File: src/rtl/dmem_port_arbiter_if.sv
// Bus bundle between the data-port arbiter, its two requesters and RAM port 1.
// slave  : the arbiter's view (requests and mem_q in; grants, read data and RAM controls out).
// master : the environment's view (requesters plus the RAM model).
interface dmem_port_arbiter_if #(
    parameter int DWIDTH = 32,
    parameter int AWIDTH = 12
);
    logic              m0_req;
    logic              m0_we;
    logic [AWIDTH-1:0] m0_addr;
    logic [DWIDTH-1:0] m0_wdata;
    logic              m0_gnt;
    logic              m0_rvalid;
    logic [DWIDTH-1:0] m0_rdata;

    logic              m1_req;
    logic              m1_we;
    logic [AWIDTH-1:0] m1_addr;
    logic [DWIDTH-1:0] m1_wdata;
    logic              m1_gnt;
    logic              m1_rvalid;
    logic [DWIDTH-1:0] m1_rdata;

    logic [AWIDTH-1:0] mem_addr;
    logic              mem_we;
    logic [DWIDTH-1:0] mem_d;
    logic [DWIDTH-1:0] mem_q;
    logic              busy;

    modport slave (
        input  m0_req, m0_we, m0_addr, m0_wdata,
        input  m1_req, m1_we, m1_addr, m1_wdata,
        input  mem_q,
        output m0_gnt, m0_rvalid, m0_rdata,
        output m1_gnt, m1_rvalid, m1_rdata,
        output mem_addr, mem_we, mem_d, busy
    );

    modport master (
        output m0_req, m0_we, m0_addr, m0_wdata,
        output m1_req, m1_we, m1_addr, m1_wdata,
        output mem_q,
        input  m0_gnt, m0_rvalid, m0_rdata,
        input  m1_gnt, m1_rvalid, m1_rdata,
        input  mem_addr, mem_we, mem_d, busy
    );
endinterface

File: src/rtl/dmem_port_arbiter.sv
// dmem_port_arbiter: shares RAM data port 1 between the load/store unit (m0)
// and the loader/debug master (m1). Two-state FSM: IDLE picks a winner and
// latches its command, ACCESS drives the RAM for exactly one cycle and
// captures read data at its closing edge.
// Build option: define DMEM_ARB_RR_EN for round-robin tie breaking;
// otherwise m0 always wins a tie (fixed priority).
module dmem_port_arbiter #(
    parameter int DWIDTH = 32,
    parameter int AWIDTH = 12
) (
    input  logic                 clk,
    input  logic                 rst,
    dmem_port_arbiter_if.slave   bus
);

    localparam logic [0:0] ST_IDLE   = 1'b0;
    localparam logic [0:0] ST_ACCESS = 1'b1;

    logic [0:0]        state_q,     state_d;
    logic              cmd_we_q,    cmd_we_d;
    logic [AWIDTH-1:0] cmd_addr_q,  cmd_addr_d;
    logic [DWIDTH-1:0] cmd_wdata_q, cmd_wdata_d;
    logic              cmd_src_q,   cmd_src_d;
    logic              last_gnt_q,  last_gnt_d;
    logic              m0_gnt_q,    m0_gnt_d;
    logic              m1_gnt_q,    m1_gnt_d;
    logic              m0_rvalid_q, m0_rvalid_d;
    logic              m1_rvalid_q, m1_rvalid_d;
    logic [DWIDTH-1:0] m0_rdata_q,  m0_rdata_d;
    logic [DWIDTH-1:0] m1_rdata_q,  m1_rdata_d;
    logic              win_s;

    // Pick the requester to serve this cycle (only meaningful when some req is high)
    always_comb begin
`ifdef DMEM_ARB_RR_EN
        if (bus.m0_req && bus.m1_req) begin
            win_s = ~last_gnt_q;
        end else if (bus.m0_req) begin
            win_s = 1'b0;
        end else begin
            win_s = 1'b1;
        end
`else
        if (bus.m0_req) begin
            win_s = 1'b0;
        end else begin
            win_s = 1'b1;
        end
`endif
    end

    // Next-state logic: grant and latch in IDLE, perform the RAM cycle in ACCESS
    always_comb begin
        state_d     = state_q;
        cmd_we_d    = cmd_we_q;
        cmd_addr_d  = cmd_addr_q;
        cmd_wdata_d = cmd_wdata_q;
        cmd_src_d   = cmd_src_q;
        last_gnt_d  = last_gnt_q;
        m0_gnt_d    = 1'b0;
        m1_gnt_d    = 1'b0;
        m0_rvalid_d = 1'b0;
        m1_rvalid_d = 1'b0;
        m0_rdata_d  = m0_rdata_q;
        m1_rdata_d  = m1_rdata_q;
        case (state_q)
            ST_IDLE: begin
                if (bus.m0_req || bus.m1_req) begin
                    state_d    = ST_ACCESS;
                    cmd_src_d  = win_s;
                    last_gnt_d = win_s;
                    if (win_s == 1'b0) begin
                        cmd_we_d    = bus.m0_we;
                        cmd_addr_d  = bus.m0_addr;
                        cmd_wdata_d = bus.m0_wdata;
                        m0_gnt_d    = 1'b1;
                    end else begin
                        cmd_we_d    = bus.m1_we;
                        cmd_addr_d  = bus.m1_addr;
                        cmd_wdata_d = bus.m1_wdata;
                        m1_gnt_d    = 1'b1;
                    end
                end else begin
                    state_d = ST_IDLE;
                end
            end
            ST_ACCESS: begin
                // Requests are ignored here; the RAM read data is sampled at the closing edge.
                state_d = ST_IDLE;
                if (!cmd_we_q) begin
                    if (cmd_src_q == 1'b0) begin
                        m0_rvalid_d = 1'b1;
                        m0_rdata_d  = bus.mem_q;
                    end else begin
                        m1_rvalid_d = 1'b1;
                        m1_rdata_d  = bus.mem_q;
                    end
                end else begin
                    m0_rvalid_d = 1'b0;
                    m1_rvalid_d = 1'b0;
                end
            end
            default: begin
                state_d = ST_IDLE;
            end
        endcase
    end

    // State and command registers; last_gnt resets to m1 so m0 wins the first tie
    always_ff @(posedge clk or posedge rst) begin
        if (rst) begin
            state_q     <= ST_IDLE;
            cmd_we_q    <= 1'b0;
            cmd_addr_q  <= {AWIDTH{1'b0}};
            cmd_wdata_q <= {DWIDTH{1'b0}};
            cmd_src_q   <= 1'b0;
            last_gnt_q  <= 1'b1;
            m0_gnt_q    <= 1'b0;
            m1_gnt_q    <= 1'b0;
            m0_rvalid_q <= 1'b0;
            m1_rvalid_q <= 1'b0;
            m0_rdata_q  <= {DWIDTH{1'b0}};
            m1_rdata_q  <= {DWIDTH{1'b0}};
        end else begin
            state_q     <= state_d;
            cmd_we_q    <= cmd_we_d;
            cmd_addr_q  <= cmd_addr_d;
            cmd_wdata_q <= cmd_wdata_d;
            cmd_src_q   <= cmd_src_d;
            last_gnt_q  <= last_gnt_d;
            m0_gnt_q    <= m0_gnt_d;
            m1_gnt_q    <= m1_gnt_d;
            m0_rvalid_q <= m0_rvalid_d;
            m1_rvalid_q <= m1_rvalid_d;
            m0_rdata_q  <= m0_rdata_d;
            m1_rdata_q  <= m1_rdata_d;
        end
    end

    // Outputs come straight from flops; mem_we is gated by the ACCESS state so a
    // reset inside ACCESS removes the write strobe before the closing edge.
    assign bus.m0_gnt    = m0_gnt_q;
    assign bus.m1_gnt    = m1_gnt_q;
    assign bus.m0_rvalid = m0_rvalid_q;
    assign bus.m1_rvalid = m1_rvalid_q;
    assign bus.m0_rdata  = m0_rdata_q;
    assign bus.m1_rdata  = m1_rdata_q;
    assign bus.mem_addr  = cmd_addr_q;
    assign bus.mem_d     = cmd_wdata_q;
    assign bus.mem_we    = (state_q == ST_ACCESS) && cmd_we_q;
    assign bus.busy      = (state_q == ST_ACCESS);

endmodule

File: src/flat_wrapper.sv
// flat-port wrapper written by rule: the top's interface ports become plain ports
module dmem_port_arbiter_flat 
#(
    parameter int DWIDTH = 32,
    parameter int AWIDTH = 12
)
  (clk, rst, bus_m0_req, bus_m0_we, bus_m0_addr, bus_m0_wdata, bus_m1_req, bus_m1_we, bus_m1_addr, bus_m1_wdata, bus_mem_q, bus_m0_gnt, bus_m0_rvalid, bus_m0_rdata, bus_m1_gnt, bus_m1_rvalid, bus_m1_rdata, bus_mem_addr, bus_mem_we, bus_mem_d, bus_busy);
  dmem_port_arbiter_if #(.DWIDTH(DWIDTH), .AWIDTH(AWIDTH)) bus_i ();
  input  logic clk;
  input  logic rst;
  input wire logic [$bits(bus_i.m0_req)-1:0] bus_m0_req;
  input wire logic [$bits(bus_i.m0_we)-1:0] bus_m0_we;
  input wire logic [$bits(bus_i.m0_addr)-1:0] bus_m0_addr;
  input wire logic [$bits(bus_i.m0_wdata)-1:0] bus_m0_wdata;
  input wire logic [$bits(bus_i.m1_req)-1:0] bus_m1_req;
  input wire logic [$bits(bus_i.m1_we)-1:0] bus_m1_we;
  input wire logic [$bits(bus_i.m1_addr)-1:0] bus_m1_addr;
  input wire logic [$bits(bus_i.m1_wdata)-1:0] bus_m1_wdata;
  input wire logic [$bits(bus_i.mem_q)-1:0] bus_mem_q;
  output wire logic [$bits(bus_i.m0_gnt)-1:0] bus_m0_gnt;
  output wire logic [$bits(bus_i.m0_rvalid)-1:0] bus_m0_rvalid;
  output wire logic [$bits(bus_i.m0_rdata)-1:0] bus_m0_rdata;
  output wire logic [$bits(bus_i.m1_gnt)-1:0] bus_m1_gnt;
  output wire logic [$bits(bus_i.m1_rvalid)-1:0] bus_m1_rvalid;
  output wire logic [$bits(bus_i.m1_rdata)-1:0] bus_m1_rdata;
  output wire logic [$bits(bus_i.mem_addr)-1:0] bus_mem_addr;
  output wire logic [$bits(bus_i.mem_we)-1:0] bus_mem_we;
  output wire logic [$bits(bus_i.mem_d)-1:0] bus_mem_d;
  output wire logic [$bits(bus_i.busy)-1:0] bus_busy;
  assign bus_i.m0_req = bus_m0_req;
  assign bus_i.m0_we = bus_m0_we;
  assign bus_i.m0_addr = bus_m0_addr;
  assign bus_i.m0_wdata = bus_m0_wdata;
  assign bus_i.m1_req = bus_m1_req;
  assign bus_i.m1_we = bus_m1_we;
  assign bus_i.m1_addr = bus_m1_addr;
  assign bus_i.m1_wdata = bus_m1_wdata;
  assign bus_i.mem_q = bus_mem_q;
  assign bus_m0_gnt = bus_i.m0_gnt;
  assign bus_m0_rvalid = bus_i.m0_rvalid;
  assign bus_m0_rdata = bus_i.m0_rdata;
  assign bus_m1_gnt = bus_i.m1_gnt;
  assign bus_m1_rvalid = bus_i.m1_rvalid;
  assign bus_m1_rdata = bus_i.m1_rdata;
  assign bus_mem_addr = bus_i.mem_addr;
  assign bus_mem_we = bus_i.mem_we;
  assign bus_mem_d = bus_i.mem_d;
  assign bus_busy = bus_i.busy;
  dmem_port_arbiter #(.DWIDTH(DWIDTH), .AWIDTH(AWIDTH)) u_core (.clk(clk), .rst(rst), .bus(bus_i));
endmodule
File: config.mk
export PLATFORM = asap7
export DESIGN_NAME = dmem_port_arbiter_flat
export DESIGN_NICKNAME = d
export VERILOG_FILES = /design/src/rtl/dmem_port_arbiter_if.sv /design/src/rtl/dmem_port_arbiter.sv /design/src/flat_wrapper.sv
export SDC_FILE = /design/constraint.sdc
export NUM_CORES = 1
export LEC_CHECK = 0
export ABC_CLOCK_PERIOD_IN_PS = 340
export BUFFER_PORTS_ARGS = -buffer_cell BUFx2_ASAP7_75t_R
export CORE_UTILIZATION = 51
export CORNER = TC
export DETAILED_ROUTE_END_ITERATION = 10
export PLACE_DENSITY = 0.83
export SLEW_MARGIN = 40
export SYNTH_ARGS = -nofsm -noshare
export SYNTH_HDL_FRONTEND = slang
export SYNTH_SLANG_ARGS = --single-unit
File: constraint.sdc
# times in ps, capacitances in fF
create_clock -name clk -period 340 [get_ports clk]
set_input_delay 0 -clock clk [delete_from_list [all_inputs] [get_ports clk]]
set_output_delay 0 -clock clk [all_outputs]
set_load 1 [all_outputs]
# After elaboration in Yosys (flattened, before gate mapping)
# Index checks and enable logic that the tools add are counted.
# W data, S select, Z words.
[word_totals]
inputBits = 126
out_inout_bits = 114
ff_bits = 115
elab_cells = 36
[op_classes]
bitwise_logic = 3
reduce_logical = 5
muxes = 17
[op_table]
columns = ["cell", "count"]
rows = [
  ["$mux W32", 1],
  ["$mux W1", 14],
  ["$mux W12", 1],
  ["$reduce_and A3 Y1", 2],
  ["$not A1 Y1", 3],
  ["$pmux W1 S2", 1],
  ["$reduce_and A2 Y1", 1],
  ["$logic_and A1 B1 Y1", 1],
  ["$logic_or A1 B1 Y1", 1],
]

# Depth between registers and ports, before layout
# Gate-level depths: netlist (run 1).
[logic_depth]
depth_word = 3
ltp_mapped = 6
depth_no_buf = 3

# Worst setup path after synthesis (run 1)
# No wires, ideal clock.
[synth_timing]
path_type = "reg-to-reg"
start = "register u_core.state_q (netlist: u_core.bus.busy)"
end = "register u_core.m0_rdata_q[10] (netlist: u_core.bus.m0_rdata[10])"
synth_period_minus_slack_ps = 212.8
path_buffers = 3
arrival_ps = 189.3
path_stages_with_launch = 6
setup_slack_ps = 127.2
required_ps = 316.5
setup_time_ps = 23.5
path_cell_list = "DFFASRHQNx1 -> BUFx4f -> OR3x1 -> BUFx6f -> BUFx12f -> AOI21x1"
[synth_between]
elab_chain_len = 1
[synth_rtl]
columns = ["item", "line", "text"]
rows = [
  ["start: declaration", "dmem_port_arbiter.sv:19", "logic [0:0] state_q, state_d;"],
  ["start signal: assignment", "dmem_port_arbiter.sv:125", "state_q <= state_d;"],
  ["$reduce_and A3 Y1 (no source line)", "--", ""],
  ["end signal: assignment", "dmem_port_arbiter.sv:122", "m0_rdata_q <= {DWIDTH{1'b0}};"],
  ["end signal: assignment", "dmem_port_arbiter.sv:135", "m0_rdata_q <= m0_rdata_d;"],
  ["end: declaration", "dmem_port_arbiter.sv:29", "logic [DWIDTH-1:0] m0_rdata_q, m0_rdata_d;"],
]
# Every way passes these cells.
# A chain may end at the register's enable or synchronous reset.

# Final worst setup path (run 1)
[layout_timing]
start = "register u_core.state_q (netlist: u_core.bus.busy)"
end = "register u_core.cmd_wdata_q[17] (netlist: u_core.bus.mem_d[17])"
[layout_between]
elab_chain_len = 2
[layout_rtl]
columns = ["item", "line", "text"]
rows = [
  ["$not A1 Y1 (no source line)", "--", ""],
  ["$reduce_and A2 Y1 (no source line)", "--", ""],
  ["end signal: assignment", "dmem_port_arbiter.sv:115", "cmd_wdata_q <= {DWIDTH{1'b0}};"],
  ["end signal: assignment", "dmem_port_arbiter.sv:128", "cmd_wdata_q <= cmd_wdata_d;"],
  ["end: declaration", "dmem_port_arbiter.sv:22", "logic [DWIDTH-1:0] cmd_wdata_q, cmd_wdata_d;"],
]
# Every way passes these cells.

==> results of run 1 <==
==> layout make-up <==
class	count	share of cell area (%)
Sequential cell	115	32.1
Tap cell	94	2.02
Inverter	153	5.01
Multi-Input combinational cell	271	20.6
Clock buffer	26	3.59
Timing Repair Buffer	600	32.7
Clock inverter	5	0.311
Tie cell	115	3.70
==> cells by family (layout without fill, tap and decap cells) <==
| group | after synthesis | in the layout | synth area share, % |
|---|---|---|---|
| compound gates | 111 | 111 | 14.9 |
| simple gates | 160 | 160 | 18.7 |
| buf+inv | 204 | 784 | 14.2 |
| flops | 115 | 115 | 52.2 |
| other cells | 1 | 115 | 0.0524 |
==> Yosys cell counts (all sizes together) <==
library cell,n
AND2,1
OR4,77
OAI21,1
AO21,1
AND3,2
TIEHI,1
AND4,32
OA21,32
AOI21,32
BUF,51
NOR2,1
NAND2,1
DFFASRHQN,115
OR3,1
OA211,45
OR2,45
INV,153
==> power by group through the flow <==
stage / logic, W / registers (W) / clock network (W)
global route: 0.000681 / 0.000677 / 0.000483
detailed placement: 0.000544 / 0.000674 / 0
finish: 0.000653 / 0.000671 / 0.000471
global placement: 0.000539 / 0.000672 / 0
floorplan: 0.000348 / 0.000662 / 0
CTS: 0.000594 / 0.000667 / 0.000466
==> what timing repair did <==
item	CTS	global route
resized for setup	0	0
hold buffers	208	138
hold endpoints to repair	152	53
setup buffers	0	0
==> routing by layer <==
metal | part of all wire (%) | wire length, µm | GRT usage [%] | up-vias
M1 | - | - | - | 3204
M2 | 27 | 776 | 27.6 | 4646
M3 | 51 | 1480 | 27.2 | 1055
M4 | 17 | 495 | 7.35 | 175
M5 | 5.4 | 157 | 5.00 | 0
M6 | 0 | 0 | 0 | 0
M7 | 0 | 0 | 0 | -
==> final timing paths <==
path                                    startpoint  slack, ps                      end
min                                   bus_mem_q[0]          1   u_core.bus.m0_rdata[0]
min in group asynchronous                      rst         12     u_core.bus.mem_d[21]
max                                u_core.bus.busy         46     u_core.bus.mem_d[17]
max in group asynchronous                      rst        236   u_core.bus.mem_addr[0]
max reg2reg                        u_core.bus.busy         46     u_core.bus.mem_d[17]
min reg2reg                u_core.bus.m0_rdata[10]         58  u_core.bus.m0_rdata[10]
==> state kept, by name, indices dropped and copies added, names as in the netlist <==
signal,cells
u_core.bus.mem_d,32
u_core.bus.m0_rdata,32
u_core.bus.m0_gnt,1
u_core.bus.mem_addr,12
u_core.cmd_src_q,1
u_core.cmd_we_q,1
u_core.bus.m0_rvalid,1
u_core.bus.m1_gnt,1
u_core.bus.busy,1
u_core.bus.m1_rdata,32
u_core.bus.m1_rvalid,1
==> worst max-delay path: stages, from the launching register on <==
cell and delay [ps]:
DFFASRHQNx1_ASAP7_75t_R 79, INVx2_ASAP7_75t_R 17, BUFx3_ASAP7_75t_R 49, OR4x1_ASAP7_75t_R 52, BUFx2_ASAP7_75t_R 21, OA211x2_ASAP7_75t_R 36, BUFx2_ASAP7_75t_R 21
==> through the flow <==
stage,std cells,utilization [%],worst slack [ps]
after CTS,1239,77.6,53.8
after floorplan,705,-,32.3
final,1379,84.1,46.0
after global routing,1379,84.1,39.3
after global placement,1000,64.9,84.8
after detailed placement,1000,64.9,80.2
==> out/qor_table.md, run 1 <==
| Step | Item | This run |
|---|---|---|
| min path | Hold Path Stages | 6 |
| clocking | Clock latency on the worst-skew pair | 82 ps |
| floorplanning | Placement row count | 47 |
| drt | Post-detailed-route wirelength per cell | 2.11 µm |
| drt | TritonRoute pass-1 iters | 6 |
| min path | Kind of path behind the tightest hold check | in2reg |
| status | Outcome | completed |
| sta | Remaining max-slew budget at the tightest pin | 49.1% |
| logic synthesis | Post-synthesis cell type count | 24 |
| logic synthesis | Number of instances in the synthesized netlist | 591 |
| drt | Number of design rule violations left after detail routing | 0 |
| sta | Min Clock Period, post-route | 294 ps |
| logic synthesis | Number of register bits inferred by synthesis | 115 |
| sta | Slew of the pin with the lowest slew margin | 163 ps |
| global route | Gr ovfl total | 0 |
| pwr | Share of power burned in combinational logic | 36.4% |
| pwr | Cell-internal power | 0.00123 W |
| clocking | Number of buffers added by the clock tree synthesis step | 17 |
| drt | Iteration-0 DRC Markers | 316 |
| clocking | CTS tree | done |
| placement | Standard cell area after detailed placement | 105 µm² |
| sta | Unrepaired setup endpoints after global routing | no |
| global route | Vias in the first global route | 7,786 |
| cells and area | Sequential cell area in the final layout | 43.6 µm² |
| floorplanning | Die area | 219 µm² |
| worst setup path | Max Fanout on Critical Path | 39 |
| clocking | Clock sinks | 115 |
| pwr | Clock network fraction of total power | 26.2% |
| placement | IO buf count | 239 |
| global route | Tot GR Track Use | 13.6% |
| drt | Routed wire length | 2910 µm |
| clocking | Clock-pin slew on the worst setup and hold paths | 14 ps |
| pwr | Switching component of the power | 0.000561 W |
| logic synthesis | Leading cell types by total area after synthesis | DFFASRHQNx1_ASAP7_75t_R 52%, OR4x1_ASAP7_75t_R 9.4%, INVx1_ASAP7_75t_R 7.8% |
| sta | Final clock period utilization by the worst path | 86.5% |
| pwr | Total power after layout | 0.00180 W |
| sta | Final count of pins violating max slew | 0 |
| cells and area | Commonest non-fill, non-tap cell in the layout | BUFx2_ASAP7_75t_R |
| cells and area | Layout overhead on the synthesized area | 62.8% |
| run | Max capacitance violation total | 0 |
| pwr | Fraction of power spent switching nets | 31.2% |
| worst setup path | Class of the most critical setup path | reg2reg |
| sta | Fin. Hold Viols | 0 |
| clocking | H-tree Lvls | 4 |
| cells and area | Most used cells in the layout excluding fill and tap cells | 587 x BUFx2_ASAP7_75t_R, 148 x INVx1_ASAP7_75t_R, 115 x DFFASRHQNx1_ASAP7_75t_R, 115 x TIEHIx1_ASAP7_75t_R, 77 x OR4x1_ASAP7_75t_R |
| placement | Final HPWL DP | 1470 µm |
| sta | Final clock skew | 4.52 ps |
| cells and area | Multi-input gate area in the final layout | 28.1 µm² |
| cells and area | Antenna Diode Count | 0 |
| logic synthesis | Fraction of synthesized cell area taken by the top area cell type | 52.2% |
| sta | Fin Setup TNS | 0 ps |
| global route | Global-route wire length before repair | 3770 µm |
| sta | Max frequency | 3.40 GHz |
| placement | Placer's final routability congestion estimate | 0.569 |
| pwr | LEAKAGE | 103 nW |
| drt | DR vias | 9,080 |
| sta | Final setup violation count | 0 |
| floorplanning | Chip Width | 14.8 µm |
| cells and area | Post-route standard cell area excluding fillers | 136 µm² |
| worst setup path | CP Data Arrival Time | 369 ps |
| global route | Largest net degree at the start of global routing | 77 |
| logic synthesis | Count of warnings emitted by yosys | 1 |
| cells and area | Layout cell share with drive strength beyond 1 | 59.1% |
| clocking | Clock root buffer master | BUFx4_ASAP7_75t_R |
| floorplanning | Vertical die dimension | 14.8 µm |
| logic synthesis | Cell area after synthesis | 83.5 µm² |
| worst setup path | Required arrival time at the worst endpoint | 415 ps |
| worst setup path | Startpoint class of the critical path | flop |
| logic synthesis | Fraction of the yosys area taken by sequential cells | 52.2% |
| worst setup path | Path depth of the worst reg2reg path | 6 |
| logic synthesis | Leading area contributor after synthesis | DFFASRHQNx1_ASAP7_75t_R |
| floorplanning | Total core area | 162 µm² |
| floorplanning | I/O pin cnt | 240 |
| pwr | Part of the total power dissipated in sequential elements | 37.4% |
| floorplanning | Initial core utilization | 51.6% |
| drt | Antenna Nets Post-Route | 0 |
| pwr | Max VDD drop | 0.00462 V |
| clocking | CTS Buffer Depth | 2 |
| drt | Via/cell ratio | 6.58 |
| pwr | Power per cell area | 13,200 nW/µm² |
| cells and area | Filler cell count | 563 |
| sta | Final hold slack | 1.44 ps |
| worst setup path | Nature of the critical path endpoint | flop |
| cells and area | Nets | 1,399 |
| logic synthesis | Avg Synthesized Cell Area | 0.141 µm² |
Note: power is estimated with default switching activity, not from simulation.
==> inputs of run 2 (changes only) <==
- CORE_UTILIZATION: 51 -> 35
- PLACE_DENSITY: 0.83 -> 0.62
==> run 2 against run 1 <==
Core utilization fell by 24 points. Worst setup slack got worse by 11 ps. Fmax fell by 3.6%. Sequential power fell by 1%.
==> out/qor_table.md, run 2 (synthesized netlist as in run 1, its figures left out) <==
| Step | Item | This run | Delta |
|---|---|---|---|
| status | Outcome | completed |  |
| floorplanning | Chip Width | 17.4 µm | +18% |
| cells and area | Multi-input gate area in the final layout | 28.1 µm² | unchanged |
| sta | Fin. Hold Viols | 0 | unchanged |
| drt | M3 Wirelength | 1300 µm | -12% |
| drt | TritonRoute pass-1 iters | 4 | -2 |
| placement | Final HPWL DP | 1560 µm | +6.7% |
| sta | Max frequency | 3.28 GHz | -3.6% |
| sta | Final clock skew | 4.40 ps | -0.119 ps |
| cells and area | Commonest non-fill, non-tap cell in the layout | BUFx2_ASAP7_75t_R |  |
| sta | Remaining max-slew budget at the tightest pin | 43.8% | -5.3 points |
| floorplanning | Total core area | 233 µm² | +44% |
| global route | Tot GR Track Use | 9.50% | -4.1 points |
| cells and area | Nets | 1,440 | +2.9% |
| floorplanning | Die area | 304 µm² | +39% |
| worst setup path | Class of the most critical setup path | reg2reg |  |
| global route | Global-route wire length before repair | 3720 µm | -1.3% |
| cells and area | Layout cell share with drive strength beyond 1 | 60.4% | +1.3 points |
| placement | IO buf count | 239 | unchanged |
| run | Max capacitance violation total | 0 | unchanged |
| sta | Unrepaired setup endpoints after global routing | no |  |
| pwr | Max VDD drop | 0.00444 V | -3.7% |
| worst setup path | Max Fanout on Critical Path | 47 | +21% |
| clocking | Clock latency on the worst-skew pair | 82 ps | about the same |
| global route | Gr ovfl total | 0 | unchanged |
| worst setup path | Path depth of the worst reg2reg path | 6 | unchanged |
| worst setup path | Startpoint class of the critical path | flop |  |
| worst setup path | Endpoint of the worst-slack reg-to-reg timing path | u_core.bus.mem_d[16] |  |
| worst setup path | Nature of the critical path endpoint | flop |  |
| cells and area | Final core utilization | 59.9% | -24 points |
| floorplanning | I/O pin cnt | 240 | unchanged |
| sta | Final clock period utilization by the worst path | 89.7% | +3.2 points |
| drt | Wire length on M4 | 341 µm | -31% |
| drt | DRT M2 WL | 893 µm | +15% |
| cells and area | Antenna Diode Count | 0 | unchanged |
| min path | Hold Path Stages | 5 | -1 |
| sta | Slew of the pin with the lowest slew margin | 180 ps | +16.9 ps |
| global route | Largest net degree at the start of global routing | 65 | -16% |
| clocking | CTS tree | done |  |
| clocking | CTS Buffer Depth | 2 | unchanged |
| cells and area | Sequential cell area in the final layout | 43.6 µm² | unchanged |
| pwr | LEAKAGE | 106 nW | +2.7% |
| clocking | Number of buffers added by the clock tree synthesis step | 17 | unchanged |
| pwr | Power per cell area | 12,800 nW/µm² | -3.2% |
| clocking | Post-CTS setup repair buffer count | 0 | unchanged |
| min path | Critical hold path startpoint | bus_m1_wdata[16] |  |
| sta | Final setup violation count | 0 | unchanged |
| cells and area | Filler cell count | 1,149 | +100% |
| worst setup path | Required arrival time at the worst endpoint | 403 ps | -12 ps |
| drt | Iteration-0 DRC Markers | 196 | -38% |
| sta | Final count of pins violating max slew | 0 | unchanged |
| clocking | Clock root buffer master | BUFx4_ASAP7_75t_R |  |
| floorplanning | Initial core utilization | 35.9% | -16 points |
| clocking | Clock-pin slew on the worst setup and hold paths | 15 ps | about the same |
| sta | Final hold slack | 3.58 ps | +2.15 ps |
| drt | DR vias | 8,679 | -4.4% |
| floorplanning | Placement row count | 56 | +19% |
| drt | Antenna Nets Post-Route | 0 | unchanged |
| drt | Number of design rule violations left after detail routing | 0 | unchanged |
| clocking | H-tree Lvls | 4 | unchanged |
| cells and area | Most used cells in the layout excluding fill and tap cells | 629 x BUFx2_ASAP7_75t_R, 148 x INVx1_ASAP7_75t_R, 115 x DFFASRHQNx1_ASAP7_75t_R, 115 x TIEHIx1_ASAP7_75t_R, 77 x OR4x1_ASAP7_75t_R |  |
| min path | Kind of path behind the tightest hold check | in2reg |  |
| sta | Fin Setup TNS | 0 ps | unchanged |
| floorplanning | Vertical die dimension | 17.4 µm | +18% |
| worst setup path | Reg2reg setup slack | 35 ps | -11 ps |
| cells and area | Layout overhead on the synthesized area | 66.8% |  |
| sta | Min Clock Period, post-route | 305 ps | +11.0 ps |
| clocking | Clock sinks | 115 | unchanged |
| min path | WHS Endpoint | u_core.bus.mem_d[16] |  |
| placement | Placer's final routability congestion estimate | 0.562 | -1.3% |
| drt | Post-detailed-route wirelength per cell | 1.84 µm | -13% |
| worst setup path | Source of the worst register-to-register timing path | u_core.bus.busy |  |
| drt | Via/cell ratio | 6.03 | -8.4% |
| worst setup path | CP Data Arrival Time | 368 ps | about the same |
| global route | Vias in the first global route | 7,539 | -3.2% |
| drt | Routed wire length | 2650 µm | -9.0% |
==> run 2: final cells by class <==
cell class	instances	area share (%)
Inverter	153	4.89
Sequential cell	115	31.3
Multi-Input combinational cell	271	20.1
Tie cell	115	3.61
Clock inverter	6	0.325
Timing Repair Buffer	641	33.9
Clock buffer	26	3.49
Tap cell	112	2.34
==> run 2: metrics by stage <==
step | cells | setup slack, ps | total power [W] | cell area [µm²]
floorplan | 705 | 32.3 | 0.00101 | 88.5
finish | 1439 | 35.0 | 0.00178 | 139
detailed placement | 1018 | 78.0 | 0.00122 | 106
CTS | 1264 | 54.1 | 0.00174 | 127
global placement | 1018 | 80.4 | 0.00122 | 106
global route | 1439 | 29.5 | 0.00184 | 139
==> run 2: how the worst max path moves through the flow <==
stage	start	to
5_1_grt	u_core.bus.busy	u_core.bus.mem_d[16]
3_3_place_gp	u_core.bus.busy	u_core.bus.mem_d[12]
2_1_floorplan	rst	u_core.bus.busy
6_report	u_core.bus.busy	u_core.bus.mem_d[16]
4_1_cts	u_core.bus.busy	bus_mem_we
3_5_place_dp	u_core.bus.busy	u_core.bus.mem_d[11]
==> run 2: layer usage <==
metal  track usage, %  part of all wire (%)
M7                  0                     0
M3               18.4                    49
M4               5.33                    13
M5               3.42                   4.2
M2               19.7                    34
M6                  0                     0
==> run 2: timing repair <==
action | in CTS | in global routing
resized for setup | 0 | 0
hold endpoints to repair | 160 | 53
hold buffers | 214 | 175
==> run 2: power by group <==
part,internal [W],switching [W],total [W]
combinational,0.000351,0.000299,0.000649
sequential,0.000591,0.0000730,0.000664
clock,0.000295,0.000172,0.000467
total,0.00124,0.000544,0.00178
==> run 2: critical path, cell delays in order, from the launching register on <==
cell                     delay [ps]
DFFASRHQNx1_ASAP7_75t_R          86
NAND2x1_ASAP7_75t_R              25
BUFx3_ASAP7_75t_R                56
OR2x2_ASAP7_75t_R                40
BUFx2_ASAP7_75t_R                17
OA211x2_ASAP7_75t_R              25
BUFx2_ASAP7_75t_R                18
==> inputs of run 3 (changes only) <==
- ABC_AREA: unset -> 1
- ABC_CLOCK_PERIOD_IN_PS: 340 -> unset
- PLACE_DENSITY: 0.62 -> 0.6
==> run 3 against run 2 <==
Sequential share of layout area fell by 4.7 points. Worst hold slack got worse by 2.1 ps. Combinational power rose by 32%. Sequential power fell by 12%. Critical path type unchanged. Highest routed layer unchanged.
==> out/qor_table.md, run 3 <==
| Step | Item | This run | Delta |
|---|---|---|---|
| drt | Via/cell ratio | 5.36 | -11% |
| clocking | Number of buffers added by the clock tree synthesis step | 17 | unchanged |
| clocking | Clock sinks | 115 | unchanged |
| pwr | LEAKAGE | 116 nW | +9.0% |
| sta | Final count of pins violating max slew | 0 | unchanged |
| sta | Max frequency | 3.20 GHz | -2.4% |
| placement | IO buf count | 239 | unchanged |
| drt | Post-detailed-route wirelength per cell | 1.56 µm | -15% |
| pwr | Fraction of power spent switching nets | 36.5% | +6.0 points |
| worst setup path | Path depth of the worst reg2reg path | 6 | unchanged |
| global route | Gr ovfl total | 0 | unchanged |
| worst setup path | First element of the critical path | u_core.bus.busy |  |
| pwr | Cell-internal power | 0.00121 W | -2.4% |
| logic synthesis | Fraction of the yosys area taken by sequential cells | 44.8% | -7.4 points |
| pwr | Power per cell area | 11,600 nW/µm² | -9.2% |
| drt | Antenna Nets Post-Route | 0 | unchanged |
| placement | Placer's final routability congestion estimate | 0.530 | -5.6% |
| drt | DRT M2 WL | 952 µm | +6.6% |
| cells and area | Post-route standard cell area excluding fillers | 164 µm² | +18% |
| floorplanning | Placement row count | 61 | +8.9% |
| logic synthesis | Most frequent cells after synthesis | 194 x INVx1_ASAP7_75t_R, 142 x OAI21x1_ASAP7_75t_R, 115 x DFFASRHQNx1_ASAP7_75t_R |  |
| global route | Vias in the first global route | 8,006 | +6.2% |
| global route | Tot GR Track Use | 8.67% | -0.83 points |
| cells and area | Antenna Diode Count | 0 | unchanged |
| drt | Number of design rule violations left after detail routing | 0 | unchanged |
| clocking | CTS Buffer Depth | 2 | unchanged |
| floorplanning | Total core area | 274 µm² | +18% |
| clocking | H-tree Lvls | 4 | unchanged |
| floorplanning | Initial core utilization | 35.5% | -0.40 points |
| cells and area | Layout overhead on the synthesized area | 68.5% |  |
| status | Outcome | completed |  |
| cells and area | Most used cells in the layout excluding fill and tap cells | 740 x BUFx2_ASAP7_75t_R, 193 x INVx1_ASAP7_75t_R, 142 x OAI21x1_ASAP7_75t_R, 115 x DFFASRHQNx1_ASAP7_75t_R, 115 x TIEHIx1_ASAP7_75t_R |  |
| sta | Unrepaired setup endpoints after global routing | no |  |
| logic synthesis | Fraction of synthesized cell area taken by the top area cell type | 44.8% | -7.4 points |
| placement | Standard cell area after detailed placement | 121 µm² | +15% |
| global route | Largest net degree at the start of global routing | 116 | +78% |
| worst setup path | Startpoint class of the critical path | flop |  |
| logic synthesis | Number of register bits inferred by synthesis | 115 | unchanged |
| sta | Slew of the pin with the lowest slew margin | 172 ps | -7.90 ps |
| sta | Final hold slack | 1.51 ps | -2.08 ps |
| clocking | CTS tree | done |  |
| pwr | Clock network fraction of total power | 24.2% | -2.0 points |
| clocking | Clock root buffer master | BUFx4_ASAP7_75t_R |  |
| pwr | Part of the total power dissipated in sequential elements | 30.7% | -6.6 points |
| logic synthesis | Number of instances in the synthesized netlist | 750 | +27% |
| sta | Fin Setup TNS | 0 ps | unchanged |
| drt | DR vias | 9,264 | +6.7% |
| logic synthesis | Share of synthesized flip-flops with an asynchronous set or reset | 100% | unchanged |
| worst setup path | Max Fanout on Critical Path | 52 | +11% |
| clocking | PostCTS Resize Cnt | 0 | unchanged |
| sta | Final clock skew | 4.55 ps | +0.144 ps |
| run | Max capacitance violation total | 0 | unchanged |
| clocking | Clock-pin slew on the worst setup and hold paths | 14 ps | about the same |
| logic synthesis | Count of warnings emitted by yosys | 1 | unchanged |
| pwr | Max VDD drop | 0.00683 V | +54% |
| logic synthesis | Leading cell types by total area after synthesis | DFFASRHQNx1_ASAP7_75t_R 45%, OAI21x1_ASAP7_75t_R 17%, INVx1_ASAP7_75t_R 8.7% |  |
| clocking | CTS Hold Bufs | 250 | +17% |
| cells and area | Multi-input gate area in the final layout | 41.2 µm² | +47% |
| cells and area | Post-layout instance count excluding filler cells | 1,729 | +20% |
| floorplanning | I/O pin cnt | 240 | unchanged |
| worst setup path | Destination of the critical timing path | u_core.bus.mem_d[23] |  |
| pwr | Switching component of the power | 0.000694 W | +28% |
| cells and area | Final core utilization | 59.8% | -0.073 points |
| min path | Kind of path behind the tightest hold check | in2reg |  |
| worst setup path | Class of the most critical setup path | reg2reg |  |
| worst setup path | Endpoint of the worst-slack reg-to-reg timing path | u_core.bus.mem_d[23] |  |
| logic synthesis | Main synth FF type | DFFASRHQNx1_ASAP7_75t_R |  |
| drt | Wire length on M4 | 329 µm | -3.5% |
| sta | Remaining max-slew budget at the tightest pin | 46.3% | +2.5 points |
| drt | Routed wire length | 2700 µm | +1.9% |
| placement | Final HPWL DP | 1590 µm | +1.6% |
| logic synthesis | Post-synthesis cell type count | 16 | -33% |
| sta | Final setup violation count | 0 | unchanged |
| cells and area | Filler cell count | 1,386 | +21% |
| cells and area | Commonest non-fill, non-tap cell in the layout | BUFx2_ASAP7_75t_R |  |
| pwr | Share of power burned in combinational logic | 45.1% | +8.6 points |
| global route | Global-route wire length before repair | 3870 µm | +4.0% |
| drt | Iteration-0 DRC Markers | 193 | -1.5% |
| logic synthesis | Cell area after synthesis | 97.2 µm² | +16% |
| placement | DP Cell Count | 1,195 | +17% |
| sta | Final clock period utilization by the worst path | 91.9% | +2.2 points |
| sta | Fin. Hold Viols | 0 | unchanged |
| worst setup path | Nature of the critical path endpoint | flop |  |
| logic synthesis | Leading area contributor after synthesis | DFFASRHQNx1_ASAP7_75t_R |  |
| cells and area | Layout cell share with drive strength beyond 1 | 52.0% | -8.4 points |
| logic synthesis | Count leader, synth | INVx1_ASAP7_75t_R |  |
| worst setup path | Source of the worst register-to-register timing path | u_core.bus.busy |  |
| cells and area | Nets | 1,720 | +19% |
| sta | Min Clock Period, post-route | 312 ps | +7.42 ps |
| floorplanning | Chip Width | 18.7 µm | +7.0% |
| worst setup path | CP Data Arrival Time | 387 ps | +19 ps |
| drt | M3 Wirelength | 1300 µm | about the same |
| worst setup path | Required arrival time at the worst endpoint | 415 ps | +12 ps |
| floorplanning | Vertical die dimension | 18.7 µm | +7.0% |
| clocking | Clock latency on the worst-skew pair | 81 ps | about the same |
| clocking | Post-CTS setup repair buffer count | 0 | unchanged |
| cells and area | Sequential cell area in the final layout | 43.6 µm² | unchanged |
| logic synthesis | Avg Synthesized Cell Area | 0.130 µm² | -8.3% |
| drt | TritonRoute pass-1 iters | 3 | -1 |
| worst setup path | Reg2reg setup slack | 28 ps | -7 ps |
| floorplanning | Die area | 348 µm² | +14% |
[run 3: area by class of cell]
| type | instances | share of cell area (%) |
|---|---|---|
| timing repair buffer | 754 | 34.3 |
| sequential | 115 | 26.6 |
| multi-input combinational | 396 | 25.2 |
| inverter | 195 | 5.24 |
| tie | 115 | 3.07 |
| clock buffer | 21 | 2.48 |
| tap | 122 | 2.17 |
| clock inverter | 11 | 0.926 |
[run 3: critical path, stage by stage (launching register included)]
cell	delay [ps]
DFFASRHQNx1_ASAP7_75t_R	82
OAI21x1_ASAP7_75t_R	22
BUFx10_ASAP7_75t_R	35
BUFx24_ASAP7_75t_R	54
NAND2x1_ASAP7_75t_R	30
OAI21x1_ASAP7_75t_R	14
BUFx2_ASAP7_75t_R	21
[run 3: worst min-delay path by stage]
stage / startpoint / end / slack, ps / depth (start not counted)
after floorplan: bus_mem_q[0] / u_core.bus.m0_rdata[0] / 4 / 2
after global placement: bus_mem_q[31] / u_core.bus.m0_rdata[31] / 26 / 3
after global routing: bus_m0_addr[10] / u_core.bus.mem_addr[10] / -0.2 / 7
final: bus_m0_req / u_core.bus.m1_gnt / 2 / 4
after CTS: bus_m1_wdata[27] / u_core.bus.mem_d[27] / -50 / 5
after detailed placement: bus_mem_q[31] / u_core.bus.m0_rdata[31] / 26 / 3
[run 3: routing by layer]
metal / vias to the layer above / global-route usage (%) / share of wire, %
M7: - / 0 / 0
M5: 0 / 2.67 / 4.2
M3: 472 / 16.6 / 48
M2: 4902 / 18.2 / 35
M4: 120 / 5.47 / 12
M1: 3770 / - / -
M6: 0 / 0 / 0
[run 3: stage by stage]
stage	total power, W	worst slack (ps)
after global routing	0.00198	12.8
after global placement	0.00128	88.9
after CTS	0.00184	23.9
after detailed placement	0.00129	83.5
after floorplan	0.00106	32.3
final	0.00190	27.6
[run 3: power by group through the flow]
stage / Clock, W / Sequential [W] / Combinational (W)
2_1_floorplan: 0 / 0.000588 / 0.000475
3_3_place_gp: 0 / 0.000591 / 0.000687
3_5_place_dp: 0 / 0.000592 / 0.000696
4_1_cts: 0.000465 / 0.000584 / 0.000788
5_1_grt: 0.000481 / 0.000591 / 0.000913
6_report: 0.000459 / 0.000585 / 0.000858
[run 3: logic make-up after synthesis]
logic type / share of synthesized area [%]
buffers and inverters: 12.7
DFF: 44.8
AOI/OAI and AO/OA: 17.1
other: 0.0450
and+or+nand+nor: 25.3
